File: src/rtl/demux15_stream.sv
// Streaming 1-to-5 demultiplexer with a small FIFO on every output lane.
// The lane select reuses the 3-bit code of the vector datapath's 5:1 operand muxes.
module demux15_stream #(
  parameter int ELEN  = 32,
  parameter int DEPTH = 2
) (
  input  logic                               clk,
  input  logic                               rst,
  input  logic                               i_valid,
  output logic                               i_ready,
  input  logic [2:0]                         i_sel,
  input  logic [ELEN-1:0]                    i_data,
  output logic [4:0]                         o_valid,
  input  logic [4:0]                         o_ready,
  output logic [ELEN-1:0]                    o_data0,
  output logic [ELEN-1:0]                    o_data1,
  output logic [ELEN-1:0]                    o_data2,
  output logic [ELEN-1:0]                    o_data3,
  output logic [ELEN-1:0]                    o_data4,
  output logic [5*($clog2(DEPTH)+1)-1:0]     o_count
);

  localparam int PW    = $clog2(DEPTH);
  localparam int CW    = PW + 1;
  localparam int LANES = 5;

  if (DEPTH < 2 || (DEPTH & (DEPTH - 1)) != 0) begin : g_bad_depth
    $error("demux15_stream: DEPTH must be a power of 2 and at least 2");
  end

  logic [2:0]       lane;
  logic [LANES-1:0] lane_onehot;
  logic [LANES-1:0] full;
  logic [LANES-1:0] empty;
  logic [LANES-1:0] push;
  logic [LANES-1:0] pop;
  logic [ELEN-1:0]  lane_data [LANES];

  // 01x and 10x/11x collapse onto one lane each, matching the operand mux code.
  always_comb begin
    // NOTE: every combinational output gets a default first, so no path can infer a latch.
    lane = 3'd0;
    if (i_sel[2]) begin
      lane = i_sel[1] ? 3'd4 : 3'd3;
    end else if (i_sel[1]) begin
      lane = 3'd2;
    end else begin
      lane = {2'b00, i_sel[0]};
    end
  end

  always_comb begin
    lane_onehot = '0;
    case (lane)
      3'd0:    lane_onehot = 5'b00001;
      3'd1:    lane_onehot = 5'b00010;
      3'd2:    lane_onehot = 5'b00100;
      3'd3:    lane_onehot = 5'b01000;
      default: lane_onehot = 5'b10000;
    endcase
  end

  // Only registered fullness feeds i_ready: a lane popping this cycle still refuses input.
  assign i_ready = |(lane_onehot & ~full);
  assign push    = lane_onehot & {LANES{i_valid & i_ready}};
  assign pop     = o_valid & o_ready;

  for (genvar n = 0; n < LANES; n++) begin : g_lane
    logic [ELEN-1:0] mem [DEPTH];
    logic [PW-1:0]   wptr;
    logic [PW-1:0]   rptr;
    logic [CW-1:0]   count;

    always_ff @(posedge clk) begin
      if (rst) begin
        // NOTE: state registers use non-blocking assignments so every flop samples pre-edge values.
        wptr  <= '0;
        rptr  <= '0;
        count <= '0;
      end else begin
        if (push[n]) wptr <= wptr + PW'(1);
        if (pop[n])  rptr <= rptr + PW'(1);
        case ({push[n], pop[n]})
          2'b10:   count <= count + CW'(1);
          2'b01:   count <= count - CW'(1);
          default: count <= count;
        endcase
      end
    end

    // NOTE: the storage array has no reset; validity is carried entirely by count.
    always_ff @(posedge clk) begin
      if (push[n]) mem[wptr] <= i_data;
    end

    assign full[n]              = (count == CW'(DEPTH));
    assign empty[n]             = (count == '0);
    assign o_valid[n]           = ~empty[n];
    assign lane_data[n]         = mem[rptr];
    assign o_count[n*CW +: CW]  = count;

    a_no_push_full: assert property (@(posedge clk) disable iff (rst) push[n] |-> !full[n]);
    a_no_pop_empty: assert property (@(posedge clk) disable iff (rst) pop[n] |-> !empty[n]);
  end

  a_sel_known: assert property (@(posedge clk) disable iff (rst) i_valid |-> !$isunknown(i_sel));

  assign o_data0 = lane_data[0];
  assign o_data1 = lane_data[1];
  assign o_data2 = lane_data[2];
  assign o_data3 = lane_data[3];
  assign o_data4 = lane_data[4];

endmodule
File: config.mk
export PLATFORM = asap7
export DESIGN_NAME = demux15_stream
export DESIGN_NICKNAME = d
export VERILOG_FILES = /design/src/rtl/demux15_stream.sv
export SDC_FILE = /design/constraint.sdc
export NUM_CORES = 1
export LEC_CHECK = 0
export BUFFER_PORTS_ARGS = -buffer_cell BUFx2_ASAP7_75t_R
export CORE_AREA = 1.2 1.2 21.6 21.8
export CORNER = WC
export DETAILED_ROUTE_END_ITERATION = 6
export DIE_AREA = 0 0 22.8 23
export GPL_TIMING_DRIVEN = 0
export PLACE_DENSITY_LB_ADDON = 0.08
export RECOVER_POWER = 25
export SYNTH_ARGS = -nofsm -noshare
export SYNTH_HDL_FRONTEND = slang
export SYNTH_SLANG_ARGS = --single-unit
File: constraint.sdc
# times in ps, capacitances in fF
create_clock -name clk -period 950 [get_ports clk]
set_clock_uncertainty 15 [all_clocks]
set_input_delay 190 -clock clk [delete_from_list [all_inputs] [get_ports clk]]
set_output_delay 190 -clock clk [all_outputs]
set_load 2 [all_outputs]
-- Word level (Yosys, flattened, before mapping)
Memories as Yosys holds them, arrays and structs flattened. A register that Yosys moved wholly into a read port is not among the register bits.
Index checks and enable logic that the tools add are counted.
- bits of input ports: 43
- memory bits (read-only): 0
- latch bits: 0
- output and inout bits: 176
- RAM bits: 320
- logic and storage cells: 109
- memories: 5
- flip-flop bits (word level): 20
- memory list (name ; depth ; width ; rd ports ; clocked after Yosys merged registers in ; wr ports ; line ; RTL):
    g_lane[0].mem ; 2 ; 32 ; 1 ; 1 ; 1 ; 69 ; logic [ELEN-1:0] mem [DEPTH];
    g_lane[1].mem ; 2 ; 32 ; 1 ; 1 ; 1 ; 69 ;
    g_lane[2].mem ; 2 ; 32 ; 1 ; 1 ; 1 ; 69 ;
    g_lane[3].mem ; 2 ; 32 ; 1 ; 1 ; 1 ; 69 ;
    g_lane[4].mem ; 2 ; 32 ; 1 ; 1 ; 1 ; 69 ;
- shift operators: 0
- reduce and logical (&&, ||, !) cells: 12
- bitwise operators: 10
- add/sub/neg operators: 20
- mux-type cells: 29
- div/mod/pow operators: 0
- magnitude comparators: 0
- equal/unequal tests: 18
- multipliers: 0
- operators with widths (operator ; number):
    $eq A2 B2 Y1 const B ; 10
    $mux W1 ; 20
    $pmux W2 S2 ; 5
    $pmux W5 S4 ; 1
    $and A5 B5 Y5 ; 3
    $add A1 B1 Y1 const B ; 10
    $add A2 B1 Y2 const B ; 5
    $eq A2 B1 Y1 const B ; 5
    $logic_not A2 Y1 ; 5
    $reduce_bool A2 Y1 ; 5
    $sub A2 B1 Y2 const B ; 5
    $eq A3 B2 Y1 const B ; 2
    $mux W3 ; 2
    $not A1 Y1 ; 5
    $not A5 Y5 ; 1
    $reduce_or A5 Y1 ; 1
    $eq A3 B1 Y1 const B ; 1
    $logic_not A3 Y1 ; 1
    $mux W2 ; 1
    $and A1 B1 Y1 ; 1

-- Depth between registers and ports, before layout
Gate-level depths: netlist of run 1.
- word-level depth: 10
- depth in mapped cells: 11
- mapped depth without buffers: 6

-- Worst setup path before layout of run 1
No wires, ideal clock.
- kind: input -> output
- start point: in i_sel[1]
- end point: out i_ready
- path buffers: 3
- required time: 745.0 ps
- cell stages on the path: 7
- arrival time: 438.8 ps
- path slack: 306.2 ps
- path through: BUFx6f OR3x1 AO21x1 OA211x2 BUFx6f BUFx12f NAND2x1
- word-level cells in the longest chain between the ends: 6
- elaborated cells between the ends (all ways): 10
- those cells by class: eq/ne (3); mux (4); bitwise (1); reduce/logical (2)
- RTL lines (item ; line ; RTL):
    start, declared ; 11 ; input logic [2:0] i_sel,
    $mux W2 or $mux W3 (tied branches) ; 45, 44 ;
    $mux W3 * ; 43 ; if (i_sel[2]) begin
    $eq A3 B2 Y1, or another cell as far along ; 54 ; case (lane)
    $pmux W5 S4 * ; 54 ;
    $and A5 B5 Y5 * ; 64 ; assign i_ready = |(lane_onehot & ~full);
    $reduce_or A5 Y1 * ; 64 ;
    end, declared ; 10 ; output logic i_ready,
Every way passes the cells marked *; elsewhere a longest branch is shown, timed or not.

-- Worst setup path in the final report of run 1
- start point: reg g_lane[3].count[0]
- end point: out i_ready
- word-level cells in the longest chain between the ends: 4
- RTL lines (item ; line ; RTL):
    start, declared ; 72 ; logic [CW-1:0] count;
    start signal, assigned ; 84 ; 2'b10: count <= count + CW'(1);
    start signal, assigned ; 85 ; 2'b01: count <= count - CW'(1);
    start signal, assigned ; 86 ; default: count <= count;
    $eq A2 B2 Y1 ; 96 ; assign full[n] = (count == CW'(DEPTH));
    $not A5 Y5 ; 64 ;
    $and A5 B5 Y5 ; 64 ;
    $reduce_or A5 Y1 ; 64 ;
No other way between the ends.

==> impl_metrics.json, run 1 <==
{
  "status": "finished, final reports clean",
  "seq_area_frac_synth": 0.447,
  "synth-simple-area-share": 0.209,
  "globalRoutem3Util": 0.231,
  "drt_drc_violations_left": 0,
  "synth_compound_gate_area_share": 0.245,
  "grt_pass1_wl_um": 7740,
  "synth_comb_area_leader": "compound AO/OA/AOI/OAI gates",
  "min_period_over_period": 0.778,
  "die_width_um": 22.8,
  "grt_start_max_net_pins": 12,
  "io_pins": 219,
  "clk_transition_reported_paths_ps": 22,
  "worst_hold_slack_ps": 82.3,
  "power.clock.fraction": 0.254,
  "power_switching_w": 0.000289,
  "synth-seq-cells": 345,
  "worst_setup_path_start_kind": "flip-flop",
  "max-slew-margin-rel": 0.592,
  "setup_repair_after_global_routing_missed_its_margin": "false",
  "share_seq_of_total_power": 0.463,
  "routabilityCongestion": 0.555,
  "cellInternalPower_w": 0.000788,
  "clock-root-buffer": "BUFx4_ASAP7_75t_R",
  "post_drt_wl_per_cell_um": 2.42,
  "grt_util_m4": 0.0334,
  "cts_tree": "built",
  "period_needed_ps": 739,
  "ff2ff_setup_slack_ps": 336,
  "clock-sinks": 345,
  "antenna_cells_inserted": 0,
  "setup_slack_placement_ps": 252,
  "worst-endpoint-required_ps": 745,
  "r2r.worst_path.cells": 9,
  "io_buffer_count": 184,
  "antenna_violating_nets_post_route": 0,
  "dpl.hpwl_um": 3700,
  "finalHoldViolCount": 0,
  "drive_above_1_share": 0.454,
  "post_synth.cell_area_avg_um2": 0.129,
  "drt-initial-drc-count": 215,
  "timing.final.setup_violations": 0,
  "min_path_cells": 2,
  "timing.hold.worst.class": "flip-flop to flip-flop",
  "layout.filler_cells": 2332,
  "area_growth_syn_to_layout_pct": 12.3,
  "synthCells": 1745,
  "cell_leakage_power_nw": 3110,
  "firstDrtPassIters": 3,
  "routed_via_density": 7.12,
  "gr-usage-m2": 0.280,
  "yosysWarningCount": 1,
  "count_of_placed_standard_cells_including_taps": 2079,
  "cts.htree.levels": 2,
  "area_share_of_fa_ha_maj_cells_after_synthesis": 0,
  "powerDensity_nw_per_um2": 4270,
  "data_arrival_critical_path_ps": 534,
  "cts_hold_buffers": 0,
  "ir_worst_vdd_mv": 1.40,
  "hold_path.startpoint": "g_lane[4].mem[1][1]",
  "die_area_um2": 524,
  "layout.cells.non_filler": 2152,
  "worstSetupEndpointType": "primary output",
  "mappedNetlistNets": 1788,
  "cp_max_fo": 10,
  "clk_buf_depth": 3,
  "netlist_area_um2": 225,
  "comb_power_share": 0.283,
  "worst_slew_pin_slew_ps": 130,
  "row_count": 75,
  "grt_pass1_vias": 13800,
  "final-max-slew-violation-count": 0,
  "vias": 15300,
  "max_cap_violations": 0,
  "regToRegEndpoint": "g_lane[2].mem[0][30]",
  "route.final.wire_length_um": 5210,
  "fin_util": 0.613,
  "finish.net_count": 2017,
  "core-area_um2": 412,
  "globalRoute.busiestLayer": "M2",
  "grt.overflow.total": 0,
  "starting_density": 0.546,
  "power.switching_fraction": 0.267,
  "clk_latency_ps": 147,
  "yosysUniqueCellTypes": 26,
  "fmax_mhz": 1350,
  "path_class": "flip-flop to primary output",
  "cts_resized": 0,
  "timing.final.ws_setup_ps": 211,
  "gr_util_all_layers": 0.117,
  "totalNegativeSetupSlack_ps": 0,
  "timing.hold.worst_endpoint": "g_lane[4].mem[1][1]",
  "floorplan.die.height_um": 23,
  "cts_setup_buffers": 0,
  "synth-xor-area-share": 0.00427,
  "r2r_start": "g_lane[3].count[0]",
  "tritoncts.num_buffers": 43
}
## layer usage
| layer | routed length (um) | vias to the layer above |
|---|---|---|
| M7 | 0 | - |
| M6 | 0 | 2 |
| M5 | 154 | 2 |
| M4 | 492 | 183 |
| M3 | 2430 | 841 |
| M2 | 2130 | 8329 |
| M1 | - | 5972 |
## synth_stat cells (all sizes together)
cell type / count / area [um2]
AND2: 8 / 0.700
AND3: 12 / 1.05
AND4: 2 / 0.204
AND5: 2 / 0.233
AO21: 45 / 4.17
AO211: 9 / 2.10
AOI21: 5 / 0.583
AOI211: 2 / 0.350
BUF: 144 / 13.3
DFFHQN: 345 / 101
INV: 185 / 8.09
NAND2: 463 / 40.5
NAND3: 1 / 0.160
NOR2: 34 / 2.97
OA21: 463 / 47.3
OA211: 4 / 0.467
OAI21: 2 / 0.233
OR2: 2 / 0.175
OR3: 8 / 0.700
OR4: 3 / 0.306
XNOR2: 2 / 0.321
XOR2: 4 / 0.642
## power groups by stage
stage                     registers [W]  logic, W  clock network [W]
after global routing           0.000504  0.000321           0.000289
after global placement         0.000510  0.000306                  0
final                          0.000500  0.000305           0.000275
after floorplan                0.000507  0.000238                  0
after detailed placement       0.000511  0.000307                  0
after CTS                      0.000500  0.000309           0.000277
## cell families (layout without fill, tap and decap cells)
kind of cell | after synthesis | in the layout
compound gates | 530 | 530
xor+xnor | 6 | 6
buf+inv | 329 | 586
flops | 345 | 345
simple gates | 535 | 535
## layout by cell type (no fill, tap or decap)
cell type,n
BUFx3_ASAP7_75t_R,17
OR2x2_ASAP7_75t_R,2
OA21x2_ASAP7_75t_R,463
BUFx10_ASAP7_75t_R,4
AOI211x1_ASAP7_75t_R,2
AO211x2_ASAP7_75t_R,9
AND3x1_ASAP7_75t_R,12
AOI21x1_ASAP7_75t_R,5
XNOR2x2_ASAP7_75t_R,2
BUFx8_ASAP7_75t_R,40
NAND3x1_ASAP7_75t_R,1
OA211x2_ASAP7_75t_R,4
INVx1_ASAP7_75t_R,185
NAND2x1_ASAP7_75t_R,463
OR3x1_ASAP7_75t_R,8
BUFx12f_ASAP7_75t_R,9
AND2x2_ASAP7_75t_R,8
XOR2x2_ASAP7_75t_R,4
AND5x1_ASAP7_75t_R,2
AO21x2_ASAP7_75t_R,15
OR4x1_ASAP7_75t_R,3
DFFHQNx1_ASAP7_75t_R,345
AND4x1_ASAP7_75t_R,2
BUFx4_ASAP7_75t_R,5
BUFx6f_ASAP7_75t_R,4
OAI21x1_ASAP7_75t_R,2
BUFx4f_ASAP7_75t_R,9
AO21x1_ASAP7_75t_R,30
BUFx2_ASAP7_75t_R,313
NOR2x1_ASAP7_75t_R,34
## final cells by class
type / count / area, um2 / share of cell area
Multi-Input combinational cell: 1071 / 103 / 0.408
Sequential cell: 345 / 101 / 0.398
Timing Repair Buffer: 184 / 13.4 / 0.0531
Buffer: 144 / 12.7 / 0.0504
Clock buffer: 73 / 10.5 / 0.0414
Inverter: 185 / 8.09 / 0.0320
Tap cell: 150 / 4.37 / 0.0173
## worst max path at each step
stage                       startpoint      end  slack [ps]  cells past startpoint
floorplan                     i_sel[1]  i_ready         306                      7
global placement              i_sel[2]  i_ready         252                      8
detailed placement            i_sel[2]  i_ready         252                      8
CTS                 g_lane[3].count[0]  i_ready         212                      6
global route        g_lane[3].count[0]  i_ready         173                      6
finish              g_lane[3].count[0]  i_ready         211                      6
## metrics by stage
stage | total power [W] | cell area (um2)
CTS | 0.00109 | 253
floorplan | 0.000744 | 225
finish | 0.00108 | 253
global placement | 0.000816 | 243
detailed placement | 0.000818 | 243
global route | 0.00111 | 253
## critical path, cell delays in order (launching register included)
cell and delay, ps:
DFFHQNx1_ASAP7_75t_R 106, INVx1_ASAP7_75t_R 38, OA211x2_ASAP7_75t_R 57, NOR2x1_ASAP7_75t_R 54, BUFx2_ASAP7_75t_R 72, NAND2x1_ASAP7_75t_R 21, BUFx2_ASAP7_75t_R 37
## sequential cells by signal, summed over array words and instances, names as in the netlist, named ones only
name / cells
g_lane.count: 10
g_lane.mem: 320
g_lane.rptr: 5
g_lane.wptr: 5
Note: power is estimated with default switching activity, not from simulation.
==> inputs of run 2 (changes only) <==
- CORE_AREA: 1.2 1.2 21.6 21.8 -> 1.2 1.2 22 22.2
- DIE_AREA: 0 0 22.8 23 -> 0 0 23.2 23.4
- clock period: 950 -> 666 ps (I/O delays scaled with it)
==> impl_metrics.json, run 2 (same netlist as run 1, synthesis figures left out) <==
{
  "grt_pass1_wl_um": 7750,
  "regArea_um2": 101,
  "period_needed_ps": 639,
  "gr_util_all_layers": 0.114,
  "clock-sinks": 345,
  "path_class": "flip-flop to primary output",
  "cellInternalPower_w": 0.00111,
  "worstSetupEndpointType": "primary output",
  "largest_register_ff_count": 320,
  "area_of_the_multi_input_gates_um2": 103,
  "regToRegEndpoint": "g_lane[2].mem[0][30]",
  "max-slew-margin-rel": 0.573,
  "worst_slew_pin_slew_ps": 137,
  "most-common-layout-cells": "NAND2x1_ASAP7_75t_R (463), OA21x2_ASAP7_75t_R (463), DFFHQNx1_ASAP7_75t_R (345)",
  "finalHoldViolCount": 0,
  "critical-path-max-stage-delay_ps": 91,
  "ff2ff_setup_slack_ps": 90,
  "status": "finished, final reports clean",
  "cell_family_with_the_largest_share_of_critical_path_delay": "buffers and inverters",
  "r2r.worst_path.cells": 10,
  "min_path_cells": 2,
  "timing.hold.worst_endpoint": "g_lane[2].mem[0][21]",
  "vias": 15200,
  "die_width_um": 23.2,
  "fin_util": 0.587,
  "cell_leakage_power_nw": 3110,
  "setup_repair_after_global_routing_missed_its_margin": "false",
  "row_count": 77,
  "route.final.wire_length_um": 5240,
  "comb_power_share": 0.285,
  "totalNegativeSetupSlack_ps": 0,
  "routed_via_density": 7.05,
  "io_pins": 219,
  "area_growth_syn_to_layout_pct": 12.3,
  "count_of_placed_standard_cells_including_taps": 2083,
  "timing.hold.worst.class": "primary input to flip-flop",
  "cp_slowest_cell": "DFFHQNx1_ASAP7_75t_R",
  "core-area_um2": 431,
  "final-max-slew-violation-count": 0,
  "tritoncts.num_buffers": 43,
  "dpl.hpwl_um": 3670,
  "firstDrtPassIters": 4,
  "post_drt_wl_per_cell_um": 2.43,
  "ir_worst_vdd_mv": 2.39,
  "fmax_mhz": 1560,
  "largestRegisters": "g_lane.mem: 320 flops, g_lane.count: 10 flops",
  "cts_tree": "built",
  "layout.cells.non_filler": 2160,
  "clk_latency_ps": 149,
  "layout.filler_cells": 2379,
  "antenna_cells_inserted": 0,
  "power_switching_w": 0.000413,
  "r2r_start": "g_lane[0].count[1]",
  "critPathBufInv": 4,
  "timing.final.ws_setup_ps": 26.8,
  "worst-endpoint-required_ps": 518,
  "min_period_over_period": 0.960,
  "drt-initial-drc-count": 223,
  "clock-root-buffer": "BUFx4_ASAP7_75t_R",
  "die_area_um2": 543,
  "clk_buf_depth": 3,
  "antenna_violating_nets_post_route": 0,
  "setup_slack_placement_ps": 56.9,
  "worst_setup_path_start_kind": "flip-flop",
  "cts_hold_buffers": 0,
  "worst-path-stages": 7,
  "starting_density": 0.522,
  "clk_transition_reported_paths_ps": 23,
  "place_area_um2": 243,
  "routabilityCongestion": 0.557,
  "floorplan.die.height_um": 23.4,
  "powerDensity_nw_per_um2": 6040,
  "grt_pass1_vias": 13600,
  "largest-register": "g_lane.mem",
  "power.clock.fraction": 0.248,
  "grt.overflow.total": 0,
  "timing.final.setup_violations": 0,
  "cts.htree.levels": 2,
  "crit_path_cell_trace": "INVx1 > AO21x1 > OA211x2 > BUFx6f > BUFx12f > NAND2x1 > BUFx2",
  "data_arrival_critical_path_ps": 491,
  "drive_above_1_share": 0.455,
  "share_seq_of_total_power": 0.467,
  "hold_path.startpoint": "i_data[21]",
  "grt_start_max_net_pins": 12,
  "power.switching_fraction": 0.270,
  "io_buffer_count": 184,
  "drt_drc_violations_left": 0,
  "post-route-cell-area_um2": 253,
  "max_cap_violations": 0,
  "finish.net_count": 2021,
  "cp_max_fo": 10
}
[run 2: cell types whose count changed in the layout (fill, tap and decap cells not counted), moves of 3 or more]
cell,previous run,this run
BUFx2_ASAP7_75t_R,313,321
BUFx3_ASAP7_75t_R,17,20
BUFx10_ASAP7_75t_R,4,0
BUFx4f_ASAP7_75t_R,9,3
[run 2: metal layers]
metal / wire, um / up-vias / global-route usage
M2: 2230 / 8286 / 0.285
M5: 140 / 0 / 0.0218
M3: 2410 / 785 / 0.219
M1: - / 5980 / -
M7: 0 / - / 0
M4: 466 / 177 / 0.0320
M6: 0 / 0 / 0
[run 2: per-stage QoR]
stage	hold WS, ps	power [W]
floorplan	79.8	0.00106
global placement	82.0	0.00116
detailed placement	81.7	0.00117
CTS	18.4	0.00153
global route	11.3	0.00158
finish	24.7	0.00153
[run 2: timing repair]
item | CTS | global route
setup buffers | 0 | 4
resized for setup | 1 | 0
endpoints found under the setup margin | 1 | 1
hold endpoints to repair | 0 | 0
[run 2: cell type report]
type | instances | share of cell area
Tap cell | 154 | 0.0178
Clock buffer | 71 | 0.0387
Buffer | 144 | 0.0509
Sequential cell | 345 | 0.398
Clock inverter | 2 | 0.000692
Timing Repair Buffer | 188 | 0.0542
Inverter | 185 | 0.0320
Multi-Input combinational cell | 1071 | 0.408
[run 2: worst reg2reg max path, stage by stage, from the launching register on]
cell                  delay, ps
DFFHQNx1_ASAP7_75t_R         91
INVx1_ASAP7_75t_R            36
AO21x1_ASAP7_75t_R           39
OA211x2_ASAP7_75t_R          57
BUFx6f_ASAP7_75t_R           35
BUFx12f_ASAP7_75t_R          32
AOI211x1_ASAP7_75t_R         21
BUFx2_ASAP7_75t_R            80
BUFx2_ASAP7_75t_R            91
NOR2x1_ASAP7_75t_R           30
AO21x2_ASAP7_75t_R           41
[run 2: how the worst max path moves through the flow]
stage	start	to	slack (ps)
2_1_floorplan	i_sel[1]	g_lane[0].mem[1][10]	111
3_3_place_gp	i_sel[2]	g_lane[2].mem[1][4]	57
3_5_place_dp	i_sel[2]	g_lane[2].mem[1][5]	57
4_1_cts	g_lane[4].count[1]	i_ready	6
5_1_grt	g_lane[0].count[1]	i_ready	0.009
6_report	g_lane[0].count[1]	i_ready	27
[run 2: power groups by stage]
| stage | sequential (W) | clock (W) | combinational, W |
|---|---|---|---|
| 5_1_grt | 0.000719 | 0.000399 | 0.000458 |
| 3_5_place_dp | 0.000728 | 0 | 0.000437 |
| 2_1_floorplan | 0.000722 | 0 | 0.000338 |
| 3_3_place_gp | 0.000727 | 0 | 0.000436 |
| 6_report | 0.000713 | 0.000379 | 0.000435 |
| 4_1_cts | 0.000713 | 0.000382 | 0.000440 |
